## src/rtl/burst_ram_arbiter.sv

```systemverilog
// Two-port round-robin arbiter in front of a burst RAM controller.
// Each grant issues one burst command; writes stream BURST_COUNT beats
// from the owner, reads forward BURST_COUNT returned beats to the owner.
module burst_ram_arbiter #(
    parameter int DEPTH_BITWIDTH = 4,
    parameter int BURST_COUNT    = 4
) (
    input  logic                      clk,
    input  logic                      rst,

    input  logic                      p0_req,
    input  logic                      p0_cmd,
    input  logic [DEPTH_BITWIDTH-1:0] p0_addr,
    input  logic [63:0]               p0_wr_data,
    output logic                      p0_ack,
    output logic                      p0_wr_take,
    output logic                      p0_rd_data_valid,

    input  logic                      p1_req,
    input  logic                      p1_cmd,
    input  logic [DEPTH_BITWIDTH-1:0] p1_addr,
    input  logic [63:0]               p1_wr_data,
    output logic                      p1_ack,
    output logic                      p1_wr_take,
    output logic                      p1_rd_data_valid,

    output logic [63:0]               rd_data,

    output logic                      br_cmd,
    output logic                      br_cmd_en,
    output logic [DEPTH_BITWIDTH-1:0] br_addr,
    output logic [63:0]               br_wr_data,
    output logic [7:0]                br_data_mask,
    input  logic [63:0]               br_rd_data,
    input  logic                      br_rd_data_valid,
    input  logic                      br_busy,
    input  logic                      br_init_calib
);

    localparam int CW = $clog2(BURST_COUNT);
    localparam logic [CW-1:0] LAST_BEAT = CW'(BURST_COUNT - 1);

    typedef enum logic [1:0] {
        IDLE,
        WRITE,
        READ
    } state_t;

    state_t          state;
    logic [CW-1:0]   beat_cnt;
    logic            owner;
    logic            last_owner;
    logic            grant_ok;
    logic            winner;
    logic            wr_active;
    logic            rd_beat;

    // Round-robin pick: the sole requester, or the port that did not win last.
    always_comb begin
        grant_ok = br_init_calib && !br_busy && (p0_req || p1_req);
        if (p0_req && p1_req) begin
            winner = ~last_owner;
        end else begin
            winner = p1_req;
        end
    end

    // Arbitration/burst sequencer with registered command and ack outputs.
    always_ff @(posedge clk or posedge rst) begin
        if (rst) begin
            state      <= IDLE;
            beat_cnt   <= '0;
            owner      <= 1'b0;
            last_owner <= 1'b1;
            br_cmd_en  <= 1'b0;
            br_cmd     <= 1'b0;
            br_addr    <= '0;
            p0_ack     <= 1'b0;
            p1_ack     <= 1'b0;
        end else begin
            br_cmd_en <= 1'b0;
            p0_ack    <= 1'b0;
            p1_ack    <= 1'b0;
            case (state)
                IDLE: begin
                    if (grant_ok) begin
                        owner      <= winner;
                        last_owner <= winner;
                        br_cmd_en  <= 1'b1;
                        p0_ack     <= ~winner;
                        p1_ack     <= winner;
                        br_cmd     <= winner ? p1_cmd : p0_cmd;
                        br_addr    <= winner ? p1_addr : p0_addr;
                        beat_cnt   <= '0;
                        state      <= (winner ? p1_cmd : p0_cmd) ? WRITE : READ;
                    end
                end
                WRITE: begin
                    // The command cycle is beat 0, so WRITE lasts exactly BURST_COUNT cycles.
                    if (beat_cnt == LAST_BEAT) begin
                        beat_cnt <= '0;
                        state    <= IDLE;
                    end else begin
                        beat_cnt <= beat_cnt + CW'(1);
                    end
                end
                READ: begin
                    if (br_rd_data_valid) begin
                        if (beat_cnt == LAST_BEAT) begin
                            beat_cnt <= '0;
                            state    <= IDLE;
                        end else begin
                            beat_cnt <= beat_cnt + CW'(1);
                        end
                    end
                end
                default: begin
                    beat_cnt <= '0;
                    state    <= IDLE;
                end
            endcase
        end
    end

    // Data-path steering toward the current owner only.
    always_comb begin
        wr_active        = (state == WRITE);
        rd_beat          = (state == READ) && br_rd_data_valid;
        p0_wr_take       = wr_active && !owner;
        p1_wr_take       = wr_active && owner;
        p0_rd_data_valid = rd_beat && !owner;
        p1_rd_data_valid = rd_beat && owner;
        br_wr_data       = owner ? p1_wr_data : p0_wr_data;
        rd_data          = br_rd_data;
        br_data_mask     = '0;
    end

endmodule

```

## config.mk

```make
export PLATFORM = ihp-sg13g2
export DESIGN_NAME = burst_ram_arbiter
export DESIGN_NICKNAME = d
export VERILOG_FILES = /design/src/rtl/burst_ram_arbiter.sv
export SDC_FILE = /design/constraint.sdc
export NUM_CORES = 1
export LEC_CHECK = 0
export ABC_AREA = 1
export BUFFER_PORTS_ARGS = -buffer_cell sg13g2_buf_2
export CELL_PAD_IN_SITES_DETAIL_PLACEMENT = 1
export CELL_PAD_IN_SITES_GLOBAL_PLACEMENT = 1
export CORE_MARGIN = 22
export CORE_UTILIZATION = 16
export DETAILED_ROUTE_END_ITERATION = 6
export PLACE_DENSITY = 0.88
export SLEW_MARGIN = 25
export SYNTH_ARGS = -nofsm -noshare
export SYNTH_HDL_FRONTEND = slang
export SYNTH_SLANG_ARGS = --single-unit
```

## constraint.sdc

```tcl
create_clock -name clk -period 0.8 [get_ports clk]
set_input_delay 0.08 -clock clk [delete_from_list [all_inputs] [get_ports clk]]
set_output_delay 0.08 -clock clk [all_outputs]
set_load 0.1 [all_outputs]
```

==> metrics.yaml, run 1 <==
worst_setup_path:
  reg2reg_from: "state[0]"
  critical_path_class: "flop to output port"
  r2r_end: "beat_cnt[0]"
  critPathArrivalTime_ps: 890
  path_max_fanout: 8
  critPathLaunchType: "flop"
  r2r_slack_ps: -60
  required_ps: 720
  end_kind: "output port"
  reg2reg_depth: 5
hold_path:
  hold_path_depth: 0
  hold_path.class: "input port to output port"
  worstHoldStart: "br_rd_data[38]"
  hold_end: "rd_data[38]"
job:
  drv_cap: 0
status:
  violations: "negative setup slack"
  status: "complete, but fails checks"
yosys:
  ys_ff_latch: 14
  yosysSeqAreaShare: 0.221
  synth_commonest_cells: "buf_1, mux2_1, nand2_1"
  synthTopCellsByArea: "mux2_1, dfrbpq_1, buf_1"
  synth.most_common_cell: "buf_1"
  ys.flop_type: "dfrbpq_1"
  ys_warn_count: 1
  synth_area_per_cell_um2: 13.6
  synth.distinct_cells: 21
  synth.top_cell.area_share: 0.374
  netlist_area_um2: 3100
  synthesis.instances: 228
  yosysTopAreaCell: "mux2_1"
drt:
  firstDrtPassIters: 4
  drc_errors: 0
  viasPerCell: 5.17
  dr_total_vias: 2137
  wl_per_cell_um: 42.8
  drtIter0Drc: 103
  detail-route-antenna-nets: 0
  routed_wl_mm: 17.7
timing:
  drv_fanout: 0
  fin_tns_setup_ps: -9150
  slew_headroom: 0.908
  rsz0062_at_grt: "yes"
  finalCritPeriodShare: 1.21
  fin_crit_ps: 967
  layout_setup_ws_ps: -167
  tightest_slew_ps: 230
  hold_viol: 0
  timing.hold.ws_ps: 160
  fmax_ghz: 1.03
  slew_viol_final: 0
  clock_skew_ps: 0.627
  finalSetupViolCount: 75
cells_and_area:
  fin_nets: 623
  final_cells: 413
  synthToLayoutAreaGrowth_pct: 156
  nFillCells: 1245
  layout-drive-gt1-share: 0.828
  diodes: 0
  seq_area_um2: 691
  design_area_um2: 7950
  final_util: 0.421
  multi_input_area_um2: 1830
placement:
  gp_congestion: 0.678
  placed_area_um2: 7400
  io_buffers: 220
  dpl.hpwl_mm: 15.7
  placed_cells: 396
pwr:
  pwr-share-seq: 0.102
  clkPwrFrac: 0.031
  p_sw_mw: 6.42
  switching_share: 0.448
  leakage_nw: 775
  p_comb_frac: 0.866
  power.density_nw_per_um2: 1800
  p_int_mw: 7.90
  ir_drop_uv: 8540
die:
  start_util: 0.164
  dieArea_um2: 33600
  core_um2: 18900
  nWellTaps: 0
  dieHeight_um: 183
  dieWidth_um: 183
  rows: 36
  ios: 357
cts:
  clkLatencyLatePin_ps: 130
  ctsHoldBuffers: 0
  cts-root-buf: "buf_8"
  htree_levels: 1
  cts_max_path_buffers: 2
  clkTransAtPathRegs_ps: 30
  cts_tree: "done"
  numCtsBuffers: 3
  cts.sinks: 14
global_route:
  grt_max_degree: 9
  grt_usage: 0.0660
  overflow: 0
  grt_pass1_vias: 2343
  grt_pass1_wl_mm: 23.2
  grt_antenna_before_repair: 0
registers in the layout, summed over array words and instances, names as in the netlist:
signal,cells
beat_cnt,2
br_addr,4
br_cmd,1
br_cmd_en,1
last_owner,1
owner,1
p0_ack,1
p1_ack,1
state,2
metal layers:
layer | share of wire | wire length (um) | vias to the layer above | global-route usage
Metal1 | - | - | 1060 | -
Metal2 | 0.51 | 9080 | 1051 | 0.154
Metal3 | 0.48 | 8460 | 26 | 0.114
Metal4 | 0.0083 | 147 | 0 | 0.000540
Metal5 | 0 | 0 | - | 0
power groups by stage:
stage                     Clock (mW)  Combinational [mW]  Sequential [mW]
after floorplan                    0                6.28             1.89
after global placement             0                11.2             1.45
after detailed placement           0                11.4             1.46
after CTS                      0.458                12.2             1.47
after global routing           0.483                12.7             1.49
final                          0.447                12.4             1.47
through the flow:
step	setup WS, ps	power, mW
2_1_floorplan	-179	8.17
3_3_place_gp	-59.5	12.7
3_5_place_dp	-79.8	12.9
4_1_cts	-187	14.1
5_1_grt	-222	14.7
6_report	-167	14.3
worst max-delay path: stages (launching register included):
cell and delay [ps]:
dfrbpq_2 200, buf_16 90, buf_16 80, buf_16 70, mux2_2 200, buf_16 100
kinds of logic (layout without fill, tap and decap cells):
family          count (synthesis)  after routing  share of synthesized area
other cells                     1              8                    0.00234
mux                            64             64                      0.374
flops                          14             14                      0.221
compound gates                 14             14                     0.0410
buf+inv                        92            270                      0.241
simple gates                   42             42                      0.115
xor+xnor                        1              1                    0.00468
worst max-delay path by stage:
stage	cells after the start	to	from
2_1_floorplan	4	p0_wr_take	owner
3_3_place_gp	5	br_wr_data[48]	owner
3_5_place_dp	4	br_wr_data[29]	owner
4_1_cts	5	br_wr_data[26]	owner
5_1_grt	5	br_wr_data[42]	owner
6_report	5	br_wr_data[42]	owner
final cells by class:
| class | instances | share of cell area |
|---|---|---|
| clock buffers | 4 | 0.00982 |
| inverters | 11 | 0.00982 |
| multi-input cells | 121 | 0.231 |
| flip-flops and latches | 14 | 0.0870 |
| tie cells | 8 | 0.00731 |
| repair buffers | 255 | 0.655 |
timing repair:
action / in CTS / in global routing
cloned: 0 / 0
gates resized for setup: 22 / 17
pin swaps: 4 / 8
setup buffers: 8 / 5
endpoints found under the setup margin: 69 / 77
layout by cell type, fill, tap and decap left out, types with 6 or more instances in the layout:
cell	netlist	layout
a21oi_1	8	6
buf_1	73	10
buf_16	0	76
buf_2	3	159
buf_8	5	13
dfrbpq_1	14	11
mux2_2	0	64
nand2_1	17	12
nand2_2	4	9
o21ai_1	6	6
tielo	1	8
(Power assumes the default switching activity.)
==> run 2, diff against run 1 <==
--- a/config.mk
+++ b/config.mk
@@ -5,14 +5,13 @@
 export SDC_FILE = /design/constraint.sdc
 export NUM_CORES = 1
 export LEC_CHECK = 0
-export ABC_AREA = 1
 export BUFFER_PORTS_ARGS = -buffer_cell sg13g2_buf_2
 export CELL_PAD_IN_SITES_DETAIL_PLACEMENT = 1
 export CELL_PAD_IN_SITES_GLOBAL_PLACEMENT = 1
 export CORE_MARGIN = 22
 export CORE_UTILIZATION = 16
 export DETAILED_ROUTE_END_ITERATION = 6
-export PLACE_DENSITY = 0.88
+export PLACE_DENSITY = 0.89
 export SLEW_MARGIN = 25
 export SYNTH_ARGS = -nofsm -noshare
 export SYNTH_HDL_FRONTEND = slang
==> run 2 against run 1 <==
  * The run still ends with negative setup slack unresolved
  * Design area shrank 1.9%
  * Clock skew grew 2.3 ps
  * Routed wire length grew 0.59%
  * Register-to-register slack is essentially flat
  * Cell count shrank 4.8%
  * Power shrank 3.6%
  * Non-clock buffer count grew 1
  * Sequential share of layout area grew 0.15 points
  * Clock power shrank 37%
  * Sequential cell count is the same
  * Worst setup slack lost 65 ps
  * Critical path type unchanged
==> metrics.yaml, run 2 <==
die:
  dieWidth_um: 182
  dieArea_um2: 33100
  core_um2: 18700
  nWellTaps: 0
  start_util: 0.163
  dieHeight_um: 182
  ios: 357
  rows: 36
timing:
  fin_crit_ps: 1030
  drv_fanout: 0
  slew_headroom: 0.900
  clock_skew_ps: 2.89
  tightest_slew_ps: 250
  rsz0062_at_grt: "yes"
  fmax_ghz: 0.969
  slew_viol_final: 0
  finalCritPeriodShare: 1.29
  hold_viol: 0
  fin_tns_setup_ps: -12640
  finalSetupViolCount: 75
  layout_setup_ws_ps: -232
pwr:
  switching_share: 0.451
  p_comb_frac: 0.872
  p_total_mw: 13.8
  pwr-share-seq: 0.107
  leakage_nw: 774
  p_int_mw: 7.57
  power.density_nw_per_um2: 1770
  clkPwrFrac: 0.020
  ir_drop_uv: 11200
  p_sw_mw: 6.22
drt:
  wl_metal3_mm: 7.89
  detail-route-antenna-nets: 0
  metal4WireLength_um: 58
  viasPerCell: 5.29
  routed_wl_mm: 17.8
  wl_per_cell_um: 45.3
  dr_total_vias: 2080
  drtIter0Drc: 68
  drc_errors: 0
  firstDrtPassIters: 4
  wl_metal2_mm: 9.84
yosys:
  synth.distinct_cells: 24
  ys_warn_count: 1
  ys_ff_latch: 14
  synth_area_per_cell_um2: 14.5
  yosysSeqAreaShare: 0.226
  ys.flop_type: "dfrbpq_1"
  synth.most_common_cell: "mux2_1"
  netlist_area_um2: 3040
  synthesis.instances: 210
  yosysTopAreaCell: "mux2_1"
  synth.top_cell.area_share: 0.454
  synth_commonest_cells: "mux2_1, buf_1, dfrbpq_1"
  synthTopCellsByArea: "mux2_1, dfrbpq_1, buf_1"
worst_setup_path:
  critPathArrivalTime_ps: 950
  end_kind: "output port"
  path_max_fanout: 6
  critical_path_class: "flop to output port"
  required_ps: 720
  r2r_end: "br_cmd"
  r2r_slack_ps: -70
  reg2reg_depth: 4
  reg2reg_from: "last_owner"
  critPathLaunchType: "flop"
job:
  drv_cap: 0
global_route:
  grt_pass1_vias: 2356
  grt_usage: 0.0679
  grt_antenna_before_repair: 0
  grt_pass1_wl_mm: 23.6
  overflow: 0
  grt_max_degree: 9
cells_and_area:
  nFillCells: 1226
  top_register: "br_addr"
  synthToLayoutAreaGrowth_pct: 156
  seq_area_um2: 689
  mostFrequentLayoutCells: "buf_2, buf_16, mux2_2, buf_1"
  multi_input_area_um2: 1810
  diodes: 0
  reg.largest.list: "br_addr (4), beat_cnt (2), state (2)"
  fin_nets: 604
  layout-drive-gt1-share: 0.809
  mostFrequentLayoutCell: "buf_2"
  largest_reg_flops: 4
hold_path:
  hold_path_depth: 0
  hold_path.class: "input port to output port"
  hold_end: "rd_data[20]"
  worstHoldStart: "br_rd_data[20]"
cts:
  htree_levels: 1
  clkLatencyLatePin_ps: 180
  ctsHoldBuffers: 0
  cts_max_path_buffers: 2
  cts-root-buf: "buf_4"
  cts_tree: "done"
  clkTransAtPathRegs_ps: 50
  numCtsBuffers: 3
  cts.sinks: 14
placement:
  io_buffers: 220
  post-place-ws_ps: -101
  gp_congestion: 0.644
  dpl.hpwl_mm: 16.1
status:
  violations: "negative setup slack"
  status: "complete, but fails checks"
run 2: cell types whose count changed after synthesis, moves of 4 or more:
cell and delta:
nand2_1 -13, mux2_1 +12, a21oi_1 -7, buf_2 +5, buf_8 -5, inv_2 -4
nand2_2 -4
run 2: routing by layer:
metal   share of wire  track usage  up-vias
Metal1              -            -     1006
Metal5              0            0        -
Metal4         0.0033     0.000681        0
Metal2           0.55        0.167     1054
Metal3           0.44        0.110       20
run 2: cells by family after synthesis:
logic type | synth area share
buffers and inverters | 0.223
muxes | 0.454
other | 0.00239
DFF | 0.226
xor gates and xnor gates | 0.00955
and+or+nand+nor | 0.0561
AOI/OAI and AO/OA | 0.0292
run 2: worst max-delay path by stage:
stage / start / to / slack [ps] / depth (start not counted)
6_report: owner / br_wr_data[1] / -230 / 4
3_3_place_gp: br_init_calib / owner / -80 / 6
4_1_cts: owner / br_wr_data[10] / -250 / 5
2_1_floorplan: owner / p0_rd_data_valid / -180 / 4
5_1_grt: owner / br_wr_data[13] / -290 / 5
3_5_place_dp: owner / br_wr_data[33] / -100 / 4
run 2: metrics by stage:
stage,hold slack [ps],instances,area [um^2],utilization
4_1_cts,160,391,7710,0.413
5_1_grt,161,393,7790,0.417
2_1_floorplan,250,217,3290,-
6_report,160,393,7790,0.417
3_5_place_dp,160,380,7390,0.396
3_3_place_gp,160,380,7390,0.396
run 2: critical path, stage by stage, from the launching register on:
cell and delay, ps:
dfrbpq_2 220, buf_8 100, buf_1 120, mux2_2 230, buf_16 110
run 2: timing repair:
action                     CTS  global route
setup endpoints to repair   75            76
gates resized for setup     20             7
pin swaps                    4             2
setup buffers                8             3
run 2: final cells by class:
type	instances	share of cell area
Clock buffer	3	0.00559
Inverter	5	0.00605
Multi-Input combinational cell	107	0.232
Sequential cell	14	0.0885
Tie cell	8	0.00745
Timing Repair Buffer	256	0.660
run 2: power by group through the flow:
| stage | sequential [mW] | combinational (mW) | clock (mW) |
|---|---|---|---|
| 5_1_grt | 1.51 | 12.3 | 0.312 |
| 4_1_cts | 1.48 | 12.0 | 0.293 |
| 3_3_place_gp | 1.46 | 11.2 | 0 |
| 6_report | 1.48 | 12.0 | 0.282 |
| 3_5_place_dp | 1.48 | 11.4 | 0 |
| 2_1_floorplan | 1.93 | 6.19 | 0 |
